==> src/rtl/vsdserializer_pkg.sv <==
// Shared types and helpers for the vsdserializer_v2 parallel-to-serial converter.
package vsdserializer_pkg;

  typedef enum logic {
    IDLE  = 1'b0,
    SHIFT = 1'b1
  } state_e;

  // Counter width that stays at least one bit wide even for n == 1.
  function automatic int cnt_width(input int n);
    return (n > 1) ? $clog2(n) : 1;
  endfunction

endpackage

==> src/rtl/vsd_bit_tick.sv <==
// Bit-period divider: counts DIV cycles per serial bit and flags the last and first cycle.
module vsd_bit_tick
  import vsdserializer_pkg::*;
#(
  parameter int DIV = 1
) (
  input  logic clk,
  input  logic rst_n,
  input  logic restart_i,
  input  logic run_i,
  output logic tick_o,
  output logic tick_next_o,
  output logic first_next_o
);

  localparam int CW = cnt_width(DIV);
  localparam logic [CW-1:0] LAST = CW'(DIV - 1);

  logic [CW-1:0] cnt_q, cnt_d;

  always_comb begin
    cnt_d = cnt_q;
    if (restart_i || !run_i) begin
      cnt_d = '0;
    end else if (cnt_q == LAST) begin
      cnt_d = '0;
    end else begin
      cnt_d = cnt_q + 1'b1;
    end
  end

  always_ff @(posedge clk) begin
    if (!rst_n) begin
      cnt_q <= '0;
    end else begin
      cnt_q <= cnt_d;
    end
  end

  // Next-cycle flags let the parent register its framing strobes.
  assign tick_o       = (cnt_q == LAST);
  assign tick_next_o  = (cnt_d == LAST);
  assign first_next_o = (cnt_d == '0);

endmodule

==> src/rtl/vsdserializer_v2.sv <==
// Parallel-to-serial converter with valid/ready intake, one-word holding buffer,
// bit-period divider, selectable bit order, abort and framing strobes.
module vsdserializer_v2
  import vsdserializer_pkg::*;
#(
  parameter int WIDTH      = 10,
  parameter bit LSB_FIRST  = 1'b0,
  parameter int DIV        = 1,
  parameter bit IDLE_LEVEL = 1'b0
) (
  input  logic             clk,
  input  logic             rst_n,
  input  logic             in_valid,
  output logic             in_ready,
  input  logic [WIDTH-1:0] in_data,
  input  logic             abort,
  output logic             ser_out,
  output logic             ser_valid,
  output logic             frame_start,
  output logic             frame_last,
  output logic             busy
);

  localparam int BW = cnt_width(WIDTH);
  localparam logic [BW-1:0] LAST_BIT = BW'(WIDTH - 1);

  state_e           state_q, state_d;
  logic [WIDTH-1:0] shift_q, shift_d;
  logic [WIDTH-1:0] buf_q, buf_d;
  logic             buf_full_q, buf_full_d;
  logic [BW-1:0]    bit_cnt_q, bit_cnt_d;
  logic             accept;
  logic             load;
  logic             tick;
  logic             tick_next;
  logic             first_next;

  assign in_ready = !buf_full_q && !abort && rst_n;
  assign accept   = in_valid && in_ready;

  vsd_bit_tick #(
    .DIV (DIV)
  ) u_bit_tick (
    .clk          (clk),
    .rst_n        (rst_n),
    .restart_i    (load || abort),
    .run_i        (state_q == SHIFT),
    .tick_o       (tick),
    .tick_next_o  (tick_next),
    .first_next_o (first_next)
  );

  function automatic logic head_bit(input logic [WIDTH-1:0] w);
    return LSB_FIRST ? w[0] : w[WIDTH-1];
  endfunction

  always_comb begin
    state_d    = state_q;
    shift_d    = shift_q;
    buf_d      = buf_q;
    buf_full_d = buf_full_q;
    bit_cnt_d  = bit_cnt_q;
    load       = 1'b0;

    case (state_q)
      IDLE: begin
        if (accept) begin
          load      = 1'b1;
          shift_d   = in_data;
          bit_cnt_d = '0;
          state_d   = SHIFT;
        end
      end
      SHIFT: begin
        if (tick) begin
          if (bit_cnt_q == LAST_BIT) begin
            bit_cnt_d = '0;
            // The buffered word wins; in_ready is low whenever it is present.
            if (buf_full_q) begin
              load       = 1'b1;
              shift_d    = buf_q;
              buf_full_d = 1'b0;
            end else if (accept) begin
              load    = 1'b1;
              shift_d = in_data;
            end else begin
              state_d = IDLE;
            end
          end else begin
            bit_cnt_d = bit_cnt_q + 1'b1;
            shift_d   = LSB_FIRST ? (shift_q >> 1) : (shift_q << 1);
          end
        end
        if (accept && !load) begin
          buf_d      = in_data;
          buf_full_d = 1'b1;
        end
      end
      default: state_d = IDLE;
    endcase

    if (abort) begin
      state_d    = IDLE;
      shift_d    = '0;
      buf_d      = '0;
      buf_full_d = 1'b0;
      bit_cnt_d  = '0;
      load       = 1'b0;
    end
  end

  // Outputs are registered from next-state values so they line up with the shifter.
  always_ff @(posedge clk) begin
    if (!rst_n) begin
      state_q     <= IDLE;
      shift_q     <= '0;
      buf_q       <= '0;
      buf_full_q  <= 1'b0;
      bit_cnt_q   <= '0;
      ser_out     <= IDLE_LEVEL;
      ser_valid   <= 1'b0;
      frame_start <= 1'b0;
      frame_last  <= 1'b0;
      busy        <= 1'b0;
    end else begin
      state_q     <= state_d;
      shift_q     <= shift_d;
      buf_q       <= buf_d;
      buf_full_q  <= buf_full_d;
      bit_cnt_q   <= bit_cnt_d;
      ser_out     <= (state_d == SHIFT) ? head_bit(shift_d) : IDLE_LEVEL;
      ser_valid   <= (state_d == SHIFT);
      frame_start <= (state_d == SHIFT) && (bit_cnt_d == '0) && first_next;
      frame_last  <= (state_d == SHIFT) && (bit_cnt_d == LAST_BIT) && tick_next;
      busy        <= (state_d == SHIFT) || buf_full_d;
    end
  end

endmodule

==> config.mk <==
export PLATFORM = ihp-sg13g2
export DESIGN_NAME = vsdserializer_v2
export DESIGN_NICKNAME = d
export VERILOG_FILES = /design/src/rtl/vsdserializer_pkg.sv /design/src/rtl/vsd_bit_tick.sv /design/src/rtl/vsdserializer_v2.sv
export SDC_FILE = /design/constraint.sdc
export NUM_CORES = 1
export LEC_CHECK = 0
export ABC_AREA = 0
export BUFFER_PORTS_ARGS = -buffer_cell sg13g2_buf_4
export CELL_PAD_IN_SITES_DETAIL_PLACEMENT = 1
export CELL_PAD_IN_SITES_GLOBAL_PLACEMENT = 1
export CORE_ASPECT_RATIO = 0.75
export CORE_MARGIN = 20
export CORE_UTILIZATION = 46
export DETAILED_ROUTE_END_ITERATION = 6
export PLACE_DENSITY_LB_ADDON = 0.3
export SKIP_LAST_GASP = 1
export SLEW_MARGIN = 5
export SYNTH_ARGS = -nofsm -noshare
export SYNTH_HDL_FRONTEND = slang
export SYNTH_SLANG_ARGS = --single-unit
==> constraint.sdc <==
create_clock -name clk -period 1.3 [get_ports clk]
set_input_delay 0.13 -clock clk [delete_from_list [all_inputs] [get_ports clk]]
set_output_delay 0.13 -clock clk [all_outputs]
set_load 0.01 [all_outputs]
==> results.ini, run 1 <==
[synthesis]
synth_warnings=1
yosysUniqueCellTypes=28
yosysSeqAreaShare_pct=49.85
ys_ff_latch=29
synth_flop_cell=dfrbpq_1
netlist_instances=180
avgSynthCellArea_sq_um=15.84
syn-cell-area_sq_mm=0.002850

[final_layout]
final_cells=247
drive_above_1_share_pct=14.17
area_growth_pct=23.49
nets=260
antenna_cells=0

[setup_path]
path_class=reg -> reg
cp_max_fo=6
start_kind=flip-flop
worst_setup_path_end_kind=flip-flop
arrival_ns=1.26
crit_path_max_incr_delay_ns=0.22
path_cells=nor2b_1 > nand2_2 > buf_1 > mux2_1 > nor2_1 > o21ai_1
cpMaxStageDelayCell=dfrbpq_1
r2r_slack_ns=0.13
cp_data_required_time_ns=1.39
r2r_cells=6

[sta]
tns_ns=0
final_max_slew_viol_count=0
fin_ws_ns=0.1299
hold_viol=0
slew-limit-headroom_pct=87.43
finalCritPeriodShare_pct=90.01
tightest_slew_ns=0.3151
holdWs_ns=0.07542
finClkSkew_ns=0.006708
fin_crit_ns=1.170
rsz0062_at_grt=no
setup_viol=0
drv_fanout=0
fmax_mhz=854.6

[power_and_ir_drop]
ir_worst_vdd_uv=4039
p_switching_uw=278.4
p_leak_nw=132.6
intPower_mw=1.520
total_power_mw=1.798
p_comb_share_pct=5.5
p_clk_share_pct=26.8
pwr_density_cell_mw_per_mm2=510.9
p_seq_share_pct=67.7
p_sw_share_pct=15.48

[routing]
vias=1391
vias_per_cell=5.632
first_iter_violations=86
metal2_length_um=3243
wirelength_um=5861
post_drt_wl_per_cell_um=23.73
firstDrtPassIters=4
wl_metal4_um=63
dr_wl_metal3_um=2554
ant_nets=0
remaining_drc_errors=0

[global_routing]
grt_pass1_vias=1548
grt.total_usage_pct=6.097
grt_pass1_wl_um=9504
grt_max_degree=9
antenna_found_initial=0
overflow=0

[die]
rows=17
die_w_um=130.9
ioPinCount=20
initial_core_util_pct=48.90
core_sq_mm=0.005830
die_h_um=108.2
num_tap_cells=0
die-area_sq_mm=0.01416

[run_status]
outcome=finished clean

[clock_tree]
cts_sinks=29
cts_setup_buffers=0
hold_buffers=0
h-tree-depth=3
tritoncts=built
clock-root-buffer=buf_4
cts.path.max_buffers=2
cts_resized=0
clk_transition_reported_paths_ns=0.03
clock_latency_ns=0.22
cts_made_buffers=9

[place]
place_congestion=0.4708
port_buffers=19
placed_cells=235
post-place-ws_ns=0.1459
dp_hpwl_um=4769

[hold_path]
hold_class=in -> reg
hold_depth=2

[flow_run]
maxCapViolations=0

cells in the mapped netlist (3+ instances only):
library cell,n,area (sq um)
nand3_1,6,54.43
inv_1,3,16.33
nand2b_1,7,63.50
o21ai_1,23,208.7
or2_1,3,27.22
nor2_1,16,116.1
nor2b_1,5,45.36
a22oi_1,8,86.79
dfrbpq_1,29,1421
nand2_1,28,203.2
a21oi_1,14,127.0
mux2_1,9,163.3
buf_1,8,58.06
worst max-delay path, delay by kind of cell (launching register included):
kind                   cells  cell delay, ns
buffers and inverters      1            0.20
AOI/OAI and AO/OA          1            0.10
and+or+nand+nor            3            0.34
muxes                      1            0.17
DFF                        1            0.22
sequential cells by signal, summed over array words and instances, names as in the netlist:
name,cells
buf_q,10
shift_q,9
bit_cnt_q,4
buf_full_q,1
busy,1
frame_last,1
frame_start,1
ser_out,1
state_q,1
power groups by stage:
stage	Sequential, mW	Combinational [mW]	Clock, mW
2_1_floorplan	1.23	0.0532	0
3_3_place_gp	1.23	0.0935	0
3_5_place_dp	1.23	0.0968	0
4_1_cts	1.22	0.0969	0.494
5_1_grt	1.22	0.110	0.530
6_report	1.22	0.0991	0.481
cells by family after synthesis:
group / share of synthesized area (%)
and+or+nand+nor: 23.11
AOI/OAI and AO/OA: 15.78
DFF: 49.85
buffers and inverters: 4.775
muxes: 5.729
xor gates and xnor gates: 0.5093
other: 0.2546
metrics by stage:
step                      util (%)  area (sq um)
final                        60.38          3520
after global routing         60.38          3520
after CTS                    60.38          3520
after detailed placement     57.86          3373
after global placement       57.86          3373
after floorplan                  -          3054
cells in the final DEF (no fill, tap or decap):
cell / count
dfrbpq_1: 29
nor2b_1: 5
a21oi_1: 14
mux2_1: 9
nor2_1: 16
inv_1: 6
o21ai_1: 23
buf_1: 18
nor3_1: 2
and2_1: 2
nand3_1: 6
tiehi: 29
nor4_1: 2
nand2_2: 1
a21o_1: 1
nand2b_2: 2
nand2_1: 28
buf_4: 28
buf_2: 1
and3_1: 2
a21oi_2: 1
a22oi_1: 8
xnor2_1: 1
or2_1: 3
and4_1: 1
nand2b_1: 7
nor2_2: 1
buf_8: 1
per-layer routing:
layer | track usage, % | part of all wire (%)
Metal2 | 15.50 | 55
Metal3 | 9.606 | 44
Metal5 | 0 | 0
Metal4 | 0 | 1.1
worst paths after layout:
kind / start / endpoint
worst min-delay path: rst_n / frame_start
worst max-delay path: buf_full_q / shift_q[1]
worst max register to register: buf_full_q / shift_q[1]
worst min register to register: buf_q[7] / buf_q[7]
layout make-up:
| type | instances | area (sq um) |
|---|---|---|
| clock buffer | 9 | 130.6 |
| inverter | 3 | 16.33 |
| fill | 411 | 2310 |
| sequential | 29 | 1421 |
| multi-input combinational | 135 | 1286 |
| clock inverter | 3 | 16.33 |
| timing repair buffer | 39 | 439.1 |
| tie | 29 | 210.5 |
Power figures use the tool's default switching activity.
==> run 2, diff against run 1 <==
--- a/config.mk
+++ b/config.mk
@@ -10,12 +10,13 @@
 export CELL_PAD_IN_SITES_DETAIL_PLACEMENT = 1
 export CELL_PAD_IN_SITES_GLOBAL_PLACEMENT = 1
 export CORE_ASPECT_RATIO = 0.75
-export CORE_MARGIN = 20
-export CORE_UTILIZATION = 46
+export CORE_MARGIN = 30
+export CORE_UTILIZATION = 47
 export DETAILED_ROUTE_END_ITERATION = 6
 export PLACE_DENSITY_LB_ADDON = 0.3
 export SKIP_LAST_GASP = 1
 export SLEW_MARGIN = 5
 export SYNTH_ARGS = -nofsm -noshare
 export SYNTH_HDL_FRONTEND = slang
+export SYNTH_HIERARCHICAL = 1
 export SYNTH_SLANG_ARGS = --single-unit
==> run 2 against run 1 <==
  * Die area up 45%
  * Total power grew 5.6%
  * Critical path depth did not move
  * Maximum frequency down 1.8%
  * Combinational power increased by 40%
  * Via count grew 12%
  * Flip-flop and latch count increased by 1
  * Sequential power up 4%
  * Non-clock buffer count increased by 1
  * Core utilization decreased by 0.45 points
  * Synthesized cell count grew 12%
==> results.ini, run 2 <==
[run_status]
outcome=finished clean

[die]
initial_core_util_pct=49.83  ; +0.94 points
core_sq_mm=0.006467  ; +11%
die_h_um=131.7  ; +22%
die-area_sq_mm=0.02050  ; +45%
num_tap_cells=0  ; unchanged
die_w_um=155.6  ; +19%
ioPinCount=20  ; unchanged
rows=18  ; +1

[sta]
hold_viol=0  ; unchanged
slew-limit-headroom_pct=90.12  ; +2.7 points
drv_fanout=0  ; unchanged
final_max_slew_viol_count=0  ; unchanged
fmax_mhz=839.5  ; -1.8%
finalCritPeriodShare_pct=91.63  ; +1.6 points
finClkSkew_ns=0.005495  ; -0.001213 ns
tightest_slew_ns=0.2478  ; -0.06734 ns
tns_ns=0  ; unchanged
setup_viol=0  ; unchanged
fin_crit_ns=1.191  ; +0.02109 ns
rsz0062_at_grt=no

[clock_tree]
clock_latency_ns=0.23  ; about the same
cts_setup_buffers=0  ; unchanged
clock-root-buffer=buf_4
cts.path.max_buffers=2  ; unchanged
cts_sinks=30  ; +3.4%
clk_transition_reported_paths_ns=0.04  ; about the same
tritoncts=built
h-tree-depth=3  ; unchanged
cts_made_buffers=9  ; unchanged

[place]
postPlaceCellArea_sq_mm=0.003730  ; +11%
dp_hpwl_um=5285  ; +11%
placed_cells=256  ; +8.9%
place_congestion=0.4718  ; +0.21%
port_buffers=19  ; unchanged

[setup_path]
r2r_slack_ns=0.11  ; -0.02 ns
r2r-start=bit_cnt_q[3]
path_class=reg -> reg
r2r_cells=6  ; unchanged
start_kind=flip-flop
r2r-end=buf_q[1]
worst_setup_path_end_kind=flip-flop
arrival_ns=1.31  ; +0.05 ns
cp_max_fo=6  ; unchanged
cp_data_required_time_ns=1.41  ; +0.02 ns

[routing]
post_drt_wl_per_cell_um=25.88  ; +9.1%
vias=1559  ; +12%
remaining_drc_errors=0  ; unchanged
ant_nets=0  ; unchanged
vias_per_cell=5.839  ; +3.7%
wirelength_um=6909  ; +18%
firstDrtPassIters=4  ; unchanged
first_iter_violations=88  ; +2.3%

[final_layout]
top_regs=buf_q (10), shift_q (10), bit_cnt_q (4)
fin_area_sq_mm=0.003876  ; +10%
nets=281  ; +8.1%
most-common-layout-cells=33 x tiehi, 30 x dfrbpq_1, 28 x buf_4, 22 x o21ai_1, 20 x mux2_1
final_cells=267  ; +8.1%
area_growth_pct=20.27
num-fill-cells=445  ; +8.3%
drive_above_1_share_pct=13.11  ; -1.1 points
antenna_cells=0  ; unchanged
mostFrequentLayoutCell=tiehi

[global_routing]
grt_pass1_vias=1707  ; +10%
grt_max_degree=23  ; +14
grt_pass1_wl_um=11200  ; +18%
overflow=0  ; unchanged
antenna_found_initial=0  ; unchanged
grt.total_usage_pct=4.947  ; -1.1 points

[flow_run]
maxCapViolations=0  ; unchanged

[synthesis]
syn-cell-area_sq_mm=0.003222  ; +13%
synth_warnings=4  ; +3
netlist_instances=202  ; +12%
avgSynthCellArea_sq_um=15.95  ; +0.74%

[hold_path]
hp-start=rst_n
holdPathEnd=bit_cnt_q[1]
hold_class=in -> reg
hold_depth=2  ; unchanged

[power_and_ir_drop]
pwr_density_cell_mw_per_mm2=490.2  ; -4.1%
total_power_mw=1.900  ; +5.6%
p_leak_nw=154.0  ; +16%
ir_worst_vdd_uv=3152  ; -22%

## run 2: where the power goes
part           switching (mW)  internal, mW
Combinational          0.0778        0.0614
Clock                   0.232         0.257
Sequential            0.00711          1.26
## run 2: critical path, cell delays in order (launching register included)
cell      delay [ns]
dfrbpq_1        0.23
nor2b_1         0.14
nand3_1         0.15
nand3_1         0.09
buf_1           0.18
mux2_1          0.20
and2_1          0.08
## run 2: routing by layer
layer,up-vias,wire length (um),global-route usage [%]
Metal3,11,3138,8.447
Metal1,829,-,-
Metal4,0,42,0
Metal2,719,3729,11.65
Metal5,-,0,0
## run 2: through the flow
step	utilization (%)	setup WS [ns]	hold WS, ns
2_1_floorplan	-	0.2924	0.2165
3_3_place_gp	57.69	0.1109	0.2957
3_5_place_dp	57.69	0.08784	0.3022
4_1_cts	59.88	0.05923	0.05964
5_1_grt	59.93	0.006002	0.04684
6_report	59.93	0.1088	0.06895
## run 2: layout make-up
class,instances,area (sq um),area share [%]
clock inverter,2,10.89,0.2809
inverter,9,48.99,1.264
multi-input combinational,144,1542,39.79
timing repair buffer,40,433.6,11.19
sequential,30,1470,37.92
clock buffer,9,130.6,3.371
tie,33,239.5,6.180
## run 2: worst max path at each step
| stage | depth (start not counted) | slack [ns] | to | start |
|---|---|---|---|---|
| final | 6 | 0.11 | buf_q[1] | bit_cnt_q[3] |
| after global routing | 6 | 0.006 | ser_out | bit_cnt_q[3] |
| after CTS | 6 | 0.06 | ser_out | bit_cnt_q[3] |
| after detailed placement | 7 | 0.09 | shift_q[6] | rst_n |
| after global placement | 7 | 0.11 | shift_q[6] | rst_n |
| after floorplan | 7 | 0.29 | buf_q[0] | buf_full_q |
## run 2: timing repair
item / in CTS / in global routing
endpoints found under the setup margin: 0 / 2
resized for setup: 0 / 2
hold buffers: 0 / 0
endpoints found under the hold margin: 0 / 0
==> run 3, diff against run 2 <==
--- a/config.mk
+++ b/config.mk
@@ -9,7 +9,7 @@
 export BUFFER_PORTS_ARGS = -buffer_cell sg13g2_buf_4
 export CELL_PAD_IN_SITES_DETAIL_PLACEMENT = 1
 export CELL_PAD_IN_SITES_GLOBAL_PLACEMENT = 1
-export CORE_ASPECT_RATIO = 0.75
+export CORE_ASPECT_RATIO = 1.5
 export CORE_MARGIN = 30
 export CORE_UTILIZATION = 47
 export DETAILED_ROUTE_END_ITERATION = 6
==> run 3 against run 2 <==
  * Sequential share of layout area down 0.14 points
  * Flip-flop and latch count did not move
  * Die area increased by 0.49%
  * Via count is 2.1% higher
  * Non-clock buffer count rose by 1
  * Largest cell class unchanged
==> results.ini, run 3 (synthesis gave the netlist of run 2 again) <==
[clock_tree]
clock_latency_ns=0.22  ; about the same
tritoncts=built
cts_sinks=30  ; unchanged
cts_setup_buffers=0  ; unchanged
cts.path.max_buffers=2  ; unchanged
clock-root-buffer=buf_4
h-tree-depth=3  ; unchanged
cts_made_buffers=9  ; unchanged
clk_transition_reported_paths_ns=0.04  ; about the same

[hold_path]
holdPathEnd=bit_cnt_q[1]
hold_depth=2  ; unchanged
hold_class=in -> reg
hp-start=rst_n

[global_routing]
antenna_found_initial=0  ; unchanged
grt.total_usage_pct=5.059  ; +0.11 points
overflow=0  ; unchanged
grt_pass1_wl_um=11160  ; -0.32%
grt_max_degree=23  ; unchanged
grt_pass1_vias=1663  ; -2.6%

[sta]
fmax_mhz=834.6  ; -0.58%
final_max_slew_viol_count=0  ; unchanged
tightest_slew_ns=0.2325  ; -0.01535 ns
drv_fanout=0  ; unchanged
fin_crit_ns=1.198  ; +0.007003 ns
tns_ns=0  ; unchanged
setup_viol=0  ; unchanged
finalCritPeriodShare_pct=92.17  ; +0.54 points
hold_viol=0  ; unchanged
finClkSkew_ns=0.004575  ; -0.0009201 ns
slew-limit-headroom_pct=90.73  ; +0.61 points
rsz0062_at_grt=no
holdWs_ns=0.07447  ; +0.005520 ns

[routing]
ant_nets=0  ; unchanged
vias_per_cell=5.940  ; +1.7%
vias=1592  ; +2.1%
remaining_drc_errors=0  ; unchanged
first_iter_violations=122  ; +39%
dr_wl_metal3_um=2431  ; -23%
wl_metal4_um=504  ; +1100%
post_drt_wl_per_cell_um=26.91  ; +4.0%
firstDrtPassIters=4  ; unchanged
wirelength_um=7212  ; +4.4%
metal2_length_um=4273  ; +15%

[setup_path]
r2r_cells=6  ; unchanged
start_kind=flip-flop
arrival_ns=1.28  ; -0.03 ns
r2r-end=ser_out
path_cells=nor2b_1 > nand3_1 > o21ai_1 > buf_2 > nand2_1 > a221oi_1
cp_data_required_time_ns=1.38  ; -0.03 ns
path_class=reg -> reg
crit_path_max_incr_delay_ns=0.25  ; +0.02 ns
cp_max_fo=6  ; unchanged
r2r_slack_ns=0.10  ; about the same
r2r-start=bit_cnt_q[3]
worst_setup_path_end_kind=flip-flop
cpMaxStageDelayCell=dfrbpq_1

[final_layout]
antenna_cells=0  ; unchanged
mostFrequentLayoutCell=tiehi
drive_above_1_share_pct=13.43  ; +0.32 points
nets=282  ; +0.36%
num-fill-cells=461  ; +3.6%
area_growth_pct=20.72
most-common-layout-cells=33 x tiehi, 30 x dfrbpq_1, 29 x buf_4, 22 x o21ai_1, 20 x mux2_1
top_regs=buf_q (10), shift_q (10), bit_cnt_q (4)

[power_and_ir_drop]
ir_worst_vdd_uv=3775  ; +20%
p_comb_share_pct=7.4  ; about the same
intPower_mw=1.583  ; about the same
total_power_mw=1.897  ; -0.13%
pwr_density_cell_mw_per_mm2=487.7  ; -0.50%
p_leak_nw=160.5  ; +4.3%
p_seq_share_pct=67.0  ; about the same
p_clk_share_pct=25.6  ; -0.2 points
p_switching_uw=314.0  ; -0.99%
p_sw_share_pct=16.55  ; -0.14 points

[die]
initial_core_util_pct=48.79  ; -1.0 points
num_tap_cells=0  ; unchanged
rows=26  ; +8
die_w_um=127.6  ; -18%
ioPinCount=20  ; unchanged
die_h_um=161.4  ; +23%
core_sq_mm=0.006604  ; +2.1%
die-area_sq_mm=0.02060  ; +0.49%

[place]
place_congestion=0.4796  ; +1.7%
port_buffers=19  ; unchanged
dp_hpwl_um=5496  ; +4.0%

[flow_run]
maxCapViolations=0  ; unchanged

[run_status]
outcome=finished clean

run 3: worst max path at each step:
stage                 endpoint          from  cells after the start  slack (ns)
finish                 ser_out  bit_cnt_q[3]                      6        0.10
CTS                    ser_out  bit_cnt_q[0]                      6        0.06
global placement       ser_out  bit_cnt_q[0]                      6        0.11
detailed placement     ser_out  bit_cnt_q[0]                      6        0.07
global route        shift_q[3]  bit_cnt_q[2]                      6       0.006
floorplan             buf_q[0]    buf_full_q                      7        0.29
run 3: routing by layer:
layer	global-route usage (%)	part of all wire (%)
Metal5	0	0.042
Metal4	0.2446	7.0
Metal3	6.076	34
Metal2	14.90	59
run 3: final cells by class:
class                      count  area, sq um  share of cell area, %
clock buffer                   9        130.6                  3.358
clock inverter                 2        10.89                 0.2799
inverter                       9        48.99                  1.259
multi-input combinational    144         1542                  39.65
sequential                    30         1470                  37.78
tie                           33        239.5                  6.157
timing repair buffer          41        448.2                  11.52
run 3: power by group through the flow:
| stage | clock network (mW) | registers, mW | logic (mW) |
|---|---|---|---|
| 6_report | 0.486 | 1.27 | 0.140 |
| 5_1_grt | 0.526 | 1.27 | 0.154 |
| 4_1_cts | 0.493 | 1.27 | 0.136 |
| 3_5_place_dp | 0 | 1.29 | 0.135 |
| 3_3_place_gp | 0 | 1.28 | 0.132 |
| 2_1_floorplan | 0 | 1.28 | 0.0807 |
run 3: per-stage QoR:
stage / area, sq um / setup WS (ns) / std cells / utilization (%)
3_3_place_gp: 3745 / 0.1085 / 257 / 56.70
4_1_cts: 3886 / 0.06215 / 268 / 58.85
5_1_grt: 3890 / 0.005872 / 268 / 58.90
6_report: 3890 / 0.1018 / 268 / 58.90
2_1_floorplan: 3447 / 0.2924 / 233 / -
3_5_place_dp: 3745 / 0.06878 / 257 / 56.70
run 3: critical path: cells and delay by family, from the launching register on:
| family | cells | cell delay (ns) |
|---|---|---|
| buf+inv | 1 | 0.14 |
| compound gates | 2 | 0.30 |
| simple gates | 3 | 0.36 |
| flops | 1 | 0.25 |
run 3: what timing repair did:
| item | CTS | global route |
|---|---|---|
| hold buffers | 0 | 0 |
| setup endpoints to repair | 0 | 7 |
| gates resized for setup | 0 | 2 |
